`config.mk`:
```
export PLATFORM = ihp-sg13g2
export DESIGN_NAME = pmem_write_buffer_flat
export DESIGN_NICKNAME = d
export VERILOG_FILES = /design/src/rtl/pmem_write_buffer_if.sv /design/src/rtl/pmem_write_buffer.sv /design/src/flat_wrapper.sv
export SDC_FILE = /design/constraint.sdc
export NUM_CORES = 1
export LEC_CHECK = 0
export ABC_AREA = 1
export CAP_MARGIN = 10
export CORE_ASPECT_RATIO = 1.75
export CORE_MARGIN = 22
export CORE_UTILIZATION = 61
export CTS_BUF_LIST = sg13g2_buf_8
export DETAILED_ROUTE_END_ITERATION = 12
export DONT_BUFFER_PORTS = 1
export HOLD_SLACK_MARGIN = 0.05
export PLACE_DENSITY = 0.86
export SYNTH_ARGS = -nofsm -noshare
export SYNTH_HDL_FRONTEND = slang
export SYNTH_SLANG_ARGS = --single-unit
```
`constraint.sdc`:
```
create_clock -name clk -period 2 [get_ports clk]
set_input_delay 0.5 -clock clk [delete_from_list [all_inputs] [get_ports clk]]
set_output_delay 0.5 -clock clk [all_outputs]
set_load 0.01 [all_outputs]
```
`src/rtl/pmem_write_buffer_if.sv`:
```
// Line-granular request/response port shared by the arbiter side and the
// physical memory side of the write buffer. The requester drives address,
// read, write and wdata; the responder returns a one-cycle resp with rdata.
interface pmem_write_buffer_if;
  logic [15:0]  address;
  logic         read;
  logic         write;
  logic [127:0] wdata;
  logic         resp;
  logic [127:0] rdata;

  modport master (
    output address, read, write, wdata,
    input  resp, rdata
  );

  modport slave (
    input  address, read, write, wdata,
    output resp, rdata
  );
endinterface

```
`src/rtl/pmem_write_buffer.sv`:
```
// Write-back buffer between the arbiter's downstream port and physical memory.
// Evicted lines are absorbed in one cycle into a small circular FIFO and
// drained to memory in the background. Reads that hit a buffered line are
// served from the youngest copy; misses go to physical memory through FILL,
// but only once any drain already in flight has completed.
module pmem_write_buffer #(
  parameter int DEPTH = 2
) (
  input  logic                clk,
  input  logic                reset,
  pmem_write_buffer_if.slave  mem,
  pmem_write_buffer_if.master pmem
);

  localparam int PTR_W = (DEPTH > 1) ? $clog2(DEPTH) : 1;
  localparam logic [PTR_W:0] FULL_COUNT = (PTR_W + 1)'(DEPTH);

  typedef enum logic [1:0] {
    IDLE  = 2'd0,
    DRAIN = 2'd1,
    FILL  = 2'd2
  } state_t;

  state_t state_reg, state_next;

  // Buffered lines; the valid bit marks occupancy, tag is the line index.
  logic [DEPTH-1:0] valid_reg;
  logic [11:0]      tag_reg  [DEPTH];
  logic [127:0]     data_reg [DEPTH];

  logic [PTR_W-1:0] head_reg;
  logic [PTR_W-1:0] tail_reg;
  logic [PTR_W:0]   count_reg;

  logic             resp_reg;
  logic [127:0]     rdata_reg;
  logic [11:0]      fill_line_reg;

  logic [DEPTH-1:0] match;
  logic             hit;
  logic [PTR_W-1:0] hit_idx;
  logic [PTR_W-1:0] scan_idx;

  logic             req_ok;
  logic             wr_accept;
  logic             rd_hit;
  logic             rd_miss;
  logic             dequeue;
  logic             fill_done;

  // Only whole lines are buffered, so the byte offset plays no part.
  logic             addr_offset_unused;
  assign addr_offset_unused = ^mem.address[3:0];

  // Per-entry tag compare against the upstream line index.
  for (genvar gi = 0; gi < DEPTH; gi++) begin : g_match
    assign match[gi] = valid_reg[gi] && (tag_reg[gi] == mem.address[15:4]);
  end

  // Scan from oldest to youngest so the last match found is the newest copy.
  always_comb begin
    hit      = 1'b0;
    hit_idx  = '0;
    scan_idx = '0;
    for (int i = 0; i < DEPTH; i++) begin
      scan_idx = head_reg + PTR_W'(i);
      if (match[scan_idx]) begin
        hit     = 1'b1;
        hit_idx = scan_idx;
      end
    end
  end

  // Request qualification: nothing is accepted while a response is showing.
  always_comb begin
    req_ok    = !resp_reg;
    wr_accept = req_ok && mem.write && (count_reg != FULL_COUNT);
    rd_hit    = req_ok && mem.read && hit && (state_reg != FILL);
    rd_miss   = req_ok && mem.read && !hit;
    dequeue   = (state_reg == DRAIN) && pmem.resp;
    fill_done = (state_reg == FILL) && pmem.resp;
  end

  // Controller state register.
  always_ff @(posedge clk) begin
    if (reset) begin
      state_reg <= IDLE;
    end else begin
      state_reg <= state_next;
    end
  end

  // Next-state and physical-side outputs, decoded purely from registered state.
  always_comb begin
    state_next   = state_reg;
    pmem.read    = 1'b0;
    pmem.write   = 1'b0;
    pmem.address = 16'h0000;
    pmem.wdata   = '0;
    case (state_reg)
      IDLE: begin
        if (rd_miss) begin
          state_next = FILL;
        end else if (count_reg != '0) begin
          state_next = DRAIN;
        end
      end
      DRAIN: begin
        pmem.write   = 1'b1;
        pmem.address = {tag_reg[head_reg], 4'b0000};
        pmem.wdata   = data_reg[head_reg];
        if (pmem.resp) begin
          state_next = IDLE;
        end
      end
      FILL: begin
        pmem.read    = 1'b1;
        pmem.address = {fill_line_reg, 4'b0000};
        if (pmem.resp) begin
          state_next = IDLE;
        end
      end
      default: begin
        state_next = IDLE;
      end
    endcase
  end

  // Capture the missing line when FILL is entered so pmem.address is registered.
  always_ff @(posedge clk) begin
    if (reset) begin
      fill_line_reg <= '0;
    end else if ((state_reg == IDLE) && rd_miss) begin
      fill_line_reg <= mem.address[15:4];
    end
  end

  // Occupancy bits: cleared on dequeue at head, set on enqueue at tail.
  always_ff @(posedge clk) begin
    if (reset) begin
      valid_reg <= '0;
    end else begin
      if (dequeue) begin
        valid_reg[head_reg] <= 1'b0;
      end
      if (wr_accept) begin
        valid_reg[tail_reg] <= 1'b1;
      end
    end
  end

  // Line storage; contents are only meaningful where the valid bit is set.
  always_ff @(posedge clk) begin
    if (wr_accept) begin
      tag_reg[tail_reg]  <= mem.address[15:4];
      data_reg[tail_reg] <= mem.wdata;
    end
  end

  // FIFO pointers and occupancy count; enqueue plus dequeue nets to zero.
  always_ff @(posedge clk) begin
    if (reset) begin
      head_reg  <= '0;
      tail_reg  <= '0;
      count_reg <= '0;
    end else begin
      if (wr_accept) begin
        tail_reg <= tail_reg + 1'b1;
      end
      if (dequeue) begin
        head_reg <= head_reg + 1'b1;
      end
      case ({wr_accept, dequeue})
        2'b10:   count_reg <= count_reg + 1'b1;
        2'b01:   count_reg <= count_reg - 1'b1;
        default: count_reg <= count_reg;
      endcase
    end
  end

  // Upstream response: one-cycle pulse with the hit line or the filled line.
  always_ff @(posedge clk) begin
    if (reset) begin
      resp_reg  <= 1'b0;
      rdata_reg <= '0;
    end else begin
      resp_reg <= wr_accept || rd_hit || fill_done;
      if (rd_hit) begin
        rdata_reg <= data_reg[hit_idx];
      end else if (fill_done) begin
        rdata_reg <= pmem.rdata;
      end
    end
  end

  assign mem.resp  = resp_reg;
  assign mem.rdata = rdata_reg;

endmodule

```
`src/flat_wrapper.sv`:
```
// flat-port wrapper written by rule: the top's interface ports become plain ports
module pmem_write_buffer_flat 
#(
  parameter int DEPTH = 2
)
  (clk, reset, mem_address, mem_read, mem_write, mem_wdata, mem_resp, mem_rdata, pmem_address, pmem_read, pmem_write, pmem_wdata, pmem_resp, pmem_rdata);
  pmem_write_buffer_if mem_i ();
  pmem_write_buffer_if pmem_i ();
  input  logic clk;
  input  logic reset;
  input wire logic [$bits(mem_i.address)-1:0] mem_address;
  input wire logic [$bits(mem_i.read)-1:0] mem_read;
  input wire logic [$bits(mem_i.write)-1:0] mem_write;
  input wire logic [$bits(mem_i.wdata)-1:0] mem_wdata;
  output wire logic [$bits(mem_i.resp)-1:0] mem_resp;
  output wire logic [$bits(mem_i.rdata)-1:0] mem_rdata;
  output wire logic [$bits(pmem_i.address)-1:0] pmem_address;
  output wire logic [$bits(pmem_i.read)-1:0] pmem_read;
  output wire logic [$bits(pmem_i.write)-1:0] pmem_write;
  output wire logic [$bits(pmem_i.wdata)-1:0] pmem_wdata;
  input wire logic [$bits(pmem_i.resp)-1:0] pmem_resp;
  input wire logic [$bits(pmem_i.rdata)-1:0] pmem_rdata;
  assign mem_i.address = mem_address;
  assign mem_i.read = mem_read;
  assign mem_i.write = mem_write;
  assign mem_i.wdata = mem_wdata;
  assign mem_resp = mem_i.resp;
  assign mem_rdata = mem_i.rdata;
  assign pmem_address = pmem_i.address;
  assign pmem_read = pmem_i.read;
  assign pmem_write = pmem_i.write;
  assign pmem_wdata = pmem_i.wdata;
  assign pmem_i.resp = pmem_resp;
  assign pmem_i.rdata = pmem_rdata;
  pmem_write_buffer #(.DEPTH(DEPTH)) u_core (.clk(clk), .reset(reset), .mem(mem_i), .pmem(pmem_i));
endmodule
```
==> run metrics, run 1 <==
drc violations 0; Pint 18.1 mW; reg-to-reg critical path endpoint u_core.mem.rdata[124]; Area contributors post-synth dfrbpq_1, nand2_1, o21ai_1; Clk pwr share 0.193; status complete, no violations; Inserted Clock Buffers 63; mapped cell area between 40000 and 50000 sq um; core area 74100 sq um; Die W 251 um; wire per inst between 20 and 30 um; tap cells 0; crit end category output port; Yosys warnings 1; area leader, netlist dfrbpq_1; Flop pwr share 0.663; Setup-failing EPs final 0; Final min period 1.87 ns; post-layout power 23.6 mW; Layout Nets 4050; clock sinks 430; Metal3 WL 46500 um; Startpoint Class register; Leak Pwr 1730 nW; wirelength, routed 109000 um; height of the chip roughly 410 um; fmax 0.536 GHz; largest net degree at the start of global routing 9; DIE AREA 102000 sq um; Crit path required time 1.50 ns; Seq/Total Area, Yosys 0.461; number of flip-flops under the largest register name between 200 and 300; min-delay src reset; Comb power frac 0.145; post-DR vias/cell 6.02; vias 22730; FF-to-FF path depth 14; top cell type's share of synthesized area 0.461; I/O Buffers 0; Worst Hold Depth 1; Mapped Cells 3094; Psw 5.44 mW; first-pass GRT wire length 158000 um; final hold vios 0; r2r setup slk 0.22 ns; row cnt 95; number of DRC markers in iteration 0 1583; initial antenna violation count 0; starting density of the core 0.616; Peak VDD IR 0.00832 V; Sw Ratio 0.231; number of global-route vias before repair 20912; GRT Overall Usage 0.137; Max transition margin 0.851; length of routed wiring on Metal2 about 55000 um; clock-pin slew on the worst setup and hold paths roughly 0.030 ns; PD cells around 460 nW/um^2; Slew @ Worst Pin ~0.37 ns; Post-CTS Hold Fix Bufs 0; Layout area overhead 12.1%; Metal4 WL 7390 um; hold endpoint u_core.state_reg[1]; # IOs 552; WP data arrival 1.37 ns; fin. max-slew vios 0; post-route ant nets 0; Post-DP HPWL 88600 um; final period utilization 0.933; skew final 0.0145 ns; DRT Pass-1 Iters 6; r2r startpoint u_core.tag_reg[1][3]; Max clock buf depth 3; H-Tree Depth 3; critical path type reg2out; CTS Root Cell buf_8; Post-Syn Area per Cell around 15 sq um; Post-synth top flop dfrbpq_1; GPL Wtd Cong 0.599; CTS tree built; setup TNS 0 ns; grt total ovfl 0; Final Core Density 0.691; Max Cap Violations 0; Hold Path Class in2reg; Ant. Diodes 0; worst skew pair latency 0.32 ns; #FFs+latches synth 430; Yosys cell types 31; share of cells above drive strength 1 0.126; number of max-fanout violations in the final report 0; Worst Path Max Fanout 8
cell type report:
class | instances | area [sq um]
Inverter | 303 | 1690
Sequential cell | 430 | 21100
Multi-Input combinational cell | 2086 | 19200
Clock buffer | 65 | 1530
Tie cell | 434 | 3150
Clock inverter | 1 | 7.26
Timing Repair Buffer | 455 | 4580
Fill cell | 3547 | 22900
cells in the mapped netlist, drive strengths merged, types with 8 or more instances:
cell type / instances
xnor2: 11
dfrbpq: 430
nand2: 601
nand4: 13
nand3: 270
nand3b: 128
nand2b: 131
inv: 303
nor2b: 8
buf: 273
nor2: 200
o21ai: 311
a21oi: 402
logic make-up after synthesis:
group,synth area share
simple gates,0.251
buf+inv,0.126
compound gates,0.156
other cells,0.000318
flops,0.461
xor+xnor,0.00509
power groups by stage:
stage / logic, mW / clock network (mW) / registers [mW]
after floorplan: 2.56 / 0 / 15.3
after global placement: 3.06 / 0 / 15.6
after detailed placement: 3.23 / 0 / 15.7
after CTS: 3.28 / 4.56 / 15.6
after global routing: 3.84 / 4.85 / 15.8
final: 3.41 / 4.54 / 15.6
worst max path at each step:
stage                   startpoint               endpoint  slack (ns)  cells past startpoint
4_1_cts        u_core.state_reg[0]         pmem_wdata[76]       0.002                      8
6_report       u_core.state_reg[0]         pmem_wdata[92]        0.13                      7
3_3_place_gp        mem_address[7]  u_core.mem.rdata[124]        0.01                     11
5_1_grt        u_core.state_reg[0]         pmem_wdata[22]      -0.007                      7
3_5_place_dp        mem_address[7]   u_core.mem.rdata[66]       -0.02                     11
2_1_floorplan       mem_address[6]    u_core.mem.rdata[0]        0.37                     13
worst max-delay path: stages, from the launching register on:
cell and delay (ns):
dfrbpq_1 0.21, inv_1 0.08, nor2_2 0.10, buf_8 0.12, buf_1 0.14, buf_1 0.17
o21ai_1 0.07, a21oi_1 0.17
repair_timing:
item                                   4_1_cts  5_1_grt
resized for setup                           10       76
endpoints found under the hold margin        0        0
setup endpoints to repair                   13      106
setup buffers                                0        0
gates cloned                                 0        0
metal layers:
layer   GRT usage  share of wire
Metal3      0.202           0.43
Metal2      0.352           0.50
Metal4    0.00838          0.068
Metal5          0        0.00055
placed cells by master (no fill, tap or decap), types with 5 or more instances in the layout:
cell type / synthesis / routed
xnor2_1: 11 / 11
buf_1: 79 / 274
xor2_1: 5 / 5
buf_2: 90 / 87
a21oi_1: 281 / 221
buf_4: 10 / 50
inv_1: 291 / 290
dfrbpq_1: 430 / 430
nor2_1: 196 / 194
nand4_1: 13 / 13
nor2_2: 4 / 6
nor2b_1: 6 / 6
a21oi_2: 121 / 181
buf_8: 80 / 107
inv_2: 9 / 11
nand2_1: 576 / 576
nand3b_1: 128 / 128
nand2_2: 25 / 25
nand2b_1: 130 / 130
o21ai_1: 311 / 311
nand3_1: 270 / 270
tiehi: 1 / 430
per-stage QoR:
step | hold WS [ns] | worst slack [ns] | instances | area [sq um]
after global placement | 0.289 | 0.00994 | 3707 | 49200
after global routing | 0.182 | -0.00685 | 3774 | 51200
after floorplan | 0.278 | 0.368 | 3526 | 48800
after CTS | 0.208 | 0.00232 | 3774 | 50800
after detailed placement | 0.293 | -0.0204 | 3708 | 49300
final | 0.242 | 0.135 | 3774 | 51200
No activity file was read; power rests on OpenSTA's default activity.
==> inputs of run 2 (changes only) <==
--- a/config.mk
+++ b/config.mk
@@ -15,6 +15,7 @@
 export DONT_BUFFER_PORTS = 1
 export HOLD_SLACK_MARGIN = 0.05
 export PLACE_DENSITY = 0.86
+export RECOVER_POWER = 50
 export SYNTH_ARGS = -nofsm -noshare
 export SYNTH_HDL_FRONTEND = slang
 export SYNTH_SLANG_ARGS = --single-unit
==> run 2 against run 1 <==
  * Cell count is the same
  * Global-route usage is the same
  * Combinational power is essentially flat
  * Routed wire length grew 0.10%
  * Critical path depth is the same
  * Highest routed layer unchanged
  * Setup slack gained 0.0067 ns
  * Core utilization shrank 0.061 points
  * Die area is the same
  * Final area is essentially flat
==> run metrics, run 2 (synthesis gave the netlist of run 1 again) <==
grt total ovfl 0; post-DR vias/cell 6.01; Setup-failing EPs final 0; initial antenna violation count 0; worst skew pair latency 0.32 ns; critical path type reg2out; area of the multi-input gates 19200 sq um; vias 22688; Layout Nets 4050; share of cells above drive strength 1 0.124; sequential cell area 21100 sq um; clock sinks 430; number of max-fanout violations in the final report 0; Metal3 WL 46500 um; CTS Root Cell buf_8; Worst Path Max Fanout 8; Inserted Clock Buffers between 60 and 70; Hold Path Class in2reg; skew final 0.0141 ns; Layout area overhead 12.0%; H-Tree Depth 3; status complete, no violations; Clk pwr share 0.193; Pint 18.1 mW; I/O Buffers 0; final period utilization 0.929; starting density of the core 0.616; commonest non-fill, non-tap cell in the layout nand2_1; Crit path required time 1.50 ns; tap cells 0; Max clock buf depth 3; crit end category output port; row cnt 95; # IOs ~550; number of DRC markers in iteration 0 1573; largest net degree at the start of global routing 9; Final Core Density 0.690; Die W around 250 um; height of the chip 406 um; wirelength, routed 109000 um; Startpoint Class register; Psw roughly 5.4 mW; Ant. Diodes 0; core area approximately 74000 sq um; DIE AREA 102000 sq um; fillers ~3600; GRT Overall Usage 0.137; WP data arrival 1.36 ns; Max transition margin 0.854; Sw Ratio 0.231; number of flip-flops under the largest register name 256; most frequent cells in the layout nand2_1, dfrbpq_1, tiehi, o21ai_1, inv_1; setup TNS 0 ns; post-route ant nets 0; PD cells between 400 and 500 nW/um^2; drc violations 0; final hold vios 0; first-pass GRT wire length 158000 um; Post-CTS Hold Fix Bufs 0; wire per inst 28.9 um; Final min period 1.86 ns; CTS tree built; fmax ~0.54 GHz; length of routed wiring on Metal2 54800 um; Leak Pwr 1730 nW; Peak VDD IR 0.00834 V; DRT Pass-1 Iters 5; clock-pin slew on the worst setup and hold paths ~0.030 ns; number of global-route vias before repair between 20000 and 25000; Comb power frac 0.144; Post-CTS Setup Bufs 0; Flop pwr share 0.663; GPL Wtd Cong 0.599; Slew @ Worst Pin 0.365 ns; Max Cap Violations 0; Metal4 WL 7580 um; fin. max-slew vios 0; Post-DP HPWL 88600 um
==> run 2: changes by cell type in the layout (fill, tap and decap cells not counted), moves of 2 or more <==
cell    change
nor2_1      +2
nor2_2      -2
buf_1       +5
buf_2       -2
buf_4       -2
==> run 2: worst max-delay path, stage by stage (launching register included) <==
cell,delay [ns]
dfrbpq_1,0.21
inv_1,0.08
nor2_2,0.10
buf_8,0.11
buf_1,0.13
buf_1,0.17
o21ai_1,0.07
a21oi_1,0.17
==> run 2: metal layers <==
metal	share of wire	global-route usage	vias to the layer above
Metal1	-	-	11330
Metal2	0.50	0.352	10338
Metal3	0.43	0.202	1014
Metal4	0.070	0.00838	6
Metal5	0.00077	0	-
==> run 2: cell type report <==
cell class,count,area share
repair buffers,455,0.0890
multi-input cells,2086,0.374
flip-flops and latches,430,0.412
clock inverters,1,0.000142
tie cells,434,0.0616
clock buffers,65,0.0300
inverters,303,0.0331
==> run 2: stage by stage <==
step           std cells  area, sq um  setup WS, ns  hold slack [ns]  total power, mW
2_1_floorplan       3526        48800         0.368            0.278             17.8
3_3_place_gp        3707        49200       0.00994            0.289             18.7
3_5_place_dp        3708        49300       -0.0204            0.293             18.9
4_1_cts             3774        50800       0.00232            0.208             23.4
5_1_grt             3774        51200      -0.00685            0.182             24.5
6_report            3774        51200         0.141            0.243             23.6
==> run 2: path summary, 6_finish.rpt <==
| kind | cells past startpoint | slack [ns] | start | end |
|---|---|---|---|---|
| setup / recovery | 7 | 0.14 | u_core.state_reg[0] | pmem_wdata[92] |
| hold / removal | 1 | 0.24 | reset | u_core.valid_reg[0] |
| setup reg to reg | 14 | 0.22 | u_core.tag_reg[1][3] | u_core.mem.rdata[124] |
| hold reg to reg | 2 | 0.30 | u_core.data_reg[0][59] | u_core.data_reg[0][59] |
==> run 2: what timing repair did <==
item,4_1_cts,5_1_grt
pin swaps,0,0
gates resized for setup,10,76
endpoints found under the setup margin,13,106
cloned,0,0
==> run 2: power by group through the flow <==
| stage | clock network, mW | registers (mW) | logic [mW] |
|---|---|---|---|
| 6_report | 4.53 | 15.6 | 3.39 |
| 5_1_grt | 4.85 | 15.8 | 3.83 |
| 4_1_cts | 4.56 | 15.6 | 3.28 |
| 3_5_place_dp | 0 | 15.7 | 3.23 |
| 3_3_place_gp | 0 | 15.6 | 3.06 |
| 2_1_floorplan | 0 | 15.3 | 2.56 |
==> inputs of run 3 (changes only) <==
--- a/config.mk
+++ b/config.mk
@@ -11,6 +11,7 @@
 export CORE_MARGIN = 22
 export CORE_UTILIZATION = 61
 export CTS_BUF_LIST = sg13g2_buf_8
+export CTS_CLUSTER_DIAMETER = 100
 export DETAILED_ROUTE_END_ITERATION = 12
 export DONT_BUFFER_PORTS = 1
 export HOLD_SLACK_MARGIN = 0.05
==> constraint.sdc (replaced) <==
create_clock -name clk -period 2.2 [get_ports clk]
set_input_delay 0.55 -clock clk [delete_from_list [all_inputs] [get_ports clk]]
set_output_delay 0.55 -clock clk [all_outputs]
set_load 0.01 [all_outputs]
==> run 3 against run 2 <==
  * First-iteration DRC count increased by 9.3%
  * Sequential share of layout area increased by 0.76 points
  * Combinational power decreased by 13%
  * Setup slack improved by 0.032 ns
  * Register-to-register slack improved by 0.19 ns
  * Critical endpoint is now pmem_wdata[59]
  * Highest routed layer is now Metal4
==> run metrics, run 3 (synthesis gave the netlist of run 1 again) <==
Flop pwr share 0.668; core area 74100 sq um; H-Tree Depth 3; wirelength, routed 106000 um; clock sinks 430; Worst Path Max Fanout 8; GPL Wtd Cong 0.598; Inserted Clock Buffers 63; starting density of the core 0.616; share of cells above drive strength 1 0.0913; # IOs roughly 550; most frequent cells in the layout nand2_1, dfrbpq_1, tiehi, buf_1, o21ai_1; fmax 0.493 GHz; tap cells 0; post-DR vias/cell roughly 5.9; wire per inst around 28 um; Slew @ Worst Pin between 0.3 and 0.4 ns; I/O Buffers 0; number of global-route vias before repair between 20000 and 25000; height of the chip 406 um; Post-CTS Hold Fix Bufs 0; worst path cell trace inv_1 > nor2_1 > buf_4 > buf_2 > buf_1 > o21ai_1 > a21oi_1; Clk pwr share 0.194; commonest non-fill, non-tap cell in the layout nand2_1; pre-CTS worst setup slack around 0.065 ns; setup slack after layout roughly 0.17 ns; fin. max-slew vios 0; first-pass GRT wire length 156000 um; Hold Path Class in2reg; number of DRC markers in iteration 0 about 1700; CTS tree built; skew final between 0.008 and 0.009 ns; Crit path required time 1.65 ns; Die W 251 um; Pint 16.4 mW; Final Core Density 0.678; fillers 3751; Final min period 2.03 ns; Max Cap Violations 0; PD cells 423 nW/um^2; GRT Overall Usage 0.134; worst path bufs/invs 4; setup TNS 0 ns; Comb power frac 0.138; number of flip-flops under the largest register name 256; CP Depth 7; clock-pin slew on the worst setup and hold paths about 0.030 ns; Worst Hold Depth 1; final hold vios 0; CTS Root Cell buf_8; crit end category output port; Psw 4.83 mW; Layout area overhead 10.0%; initial antenna violation count 1; grt total ovfl 0; largest net degree at the start of global routing 9; crit path max-delay cell type a21oi_1; post-route ant nets 0; WP data arrival 1.48 ns; status complete, no violations; Ant. Diodes 0; Max transition margin 0.851; number of max-fanout violations in the final report 0; drc violations 0; worst skew pair latency approximately 0.32 ns; Startpoint Class register; Layout Nets between 4000 and 5000; vias 22084; CP top delay family buffers and inverters; Leak Pwr between 1500 and 2000 nW; Max clock buf depth 3; unrepaired setup endpoints after global routing false; critical path type reg2out; Peak VDD IR approximately 0.012 V; Sw Ratio 0.227; final period utilization 0.921; Setup-failing EPs final 0; CP max stage delay 0.22 ns; Post-DP HPWL about 88000 um; DRT Pass-1 Iters 4; DIE AREA 102000 sq um; FF-to-FF path depth 13; row cnt 95
-- run 3: path summary, 6_finish.rpt --
kind	startpoint	end	slack (ns)
hold / removal	reset	u_core.mem.resp	0.28
setup reg to reg	u_core.tag_reg[1][7]	u_core.mem.rdata[44]	0.41
setup / recovery	u_core.state_reg[0]	pmem_wdata[59]	0.17
hold reg to reg	u_core.data_reg[0][75]	u_core.data_reg[0][75]	0.30
-- run 3: what timing repair did --
action / CTS / global route
resized for setup: 1 / 6
setup buffers: 0 / 0
cloned: 0 / 0
setup endpoints to repair: 7 / 27
-- run 3: metrics by stage --
step	cells	hold slack [ns]	power [mW]	cell area, sq um
after global routing	3758	0.231	22.1	50200
final	3758	0.282	21.3	50200
after detailed placement	3692	0.292	17.2	48700
after CTS	3758	0.252	21.2	50300
after global placement	3691	0.289	17.0	48700
after floorplan	3526	0.278	16.2	48800
-- run 3: worst reg2reg max path, stage by stage (launching register included) --
cell and delay (ns):
dfrbpq_1 0.22, inv_1 0.08, nand2_2 0.04, nand2_1 0.04, nor2_1 0.10, nor2b_2 0.14
nand2b_2 0.05, nor2_2 0.18, buf_2 0.25, buf_1 0.21, nand3_1 0.11, nand3_1 0.11
nand2_1 0.09, a21oi_2 0.06
-- run 3: layout make-up --
cell class                 count  area [sq um]  share of cell area
clock inverter                 1          7.26            0.000144
tie                          434          3150              0.0627
timing repair buffer         439          3950              0.0786
inverter                     303          1690              0.0337
sequential                   430         21100               0.419
multi-input combinational   2086         18800               0.375
clock buffer                  65          1530              0.0305
-- run 3: power groups by stage --
stage | logic, mW | registers (mW) | clock network, mW
after floorplan | 2.33 | 13.9 | 0
after global placement | 2.75 | 14.2 | 0
after detailed placement | 2.89 | 14.3 | 0
after CTS | 2.91 | 14.2 | 4.15
after global routing | 3.35 | 14.4 | 4.42
final | 2.94 | 14.2 | 4.13
-- run 3: layer usage --
layer   up-vias  part of all wire  routed length, um  track usage
Metal2     9972              0.51              53900        0.345
Metal4        0             0.059               6230      0.00565
Metal3      818              0.43              46100        0.202
Metal5        -                 0                  0            0
Metal1    11294                 -                  -            -
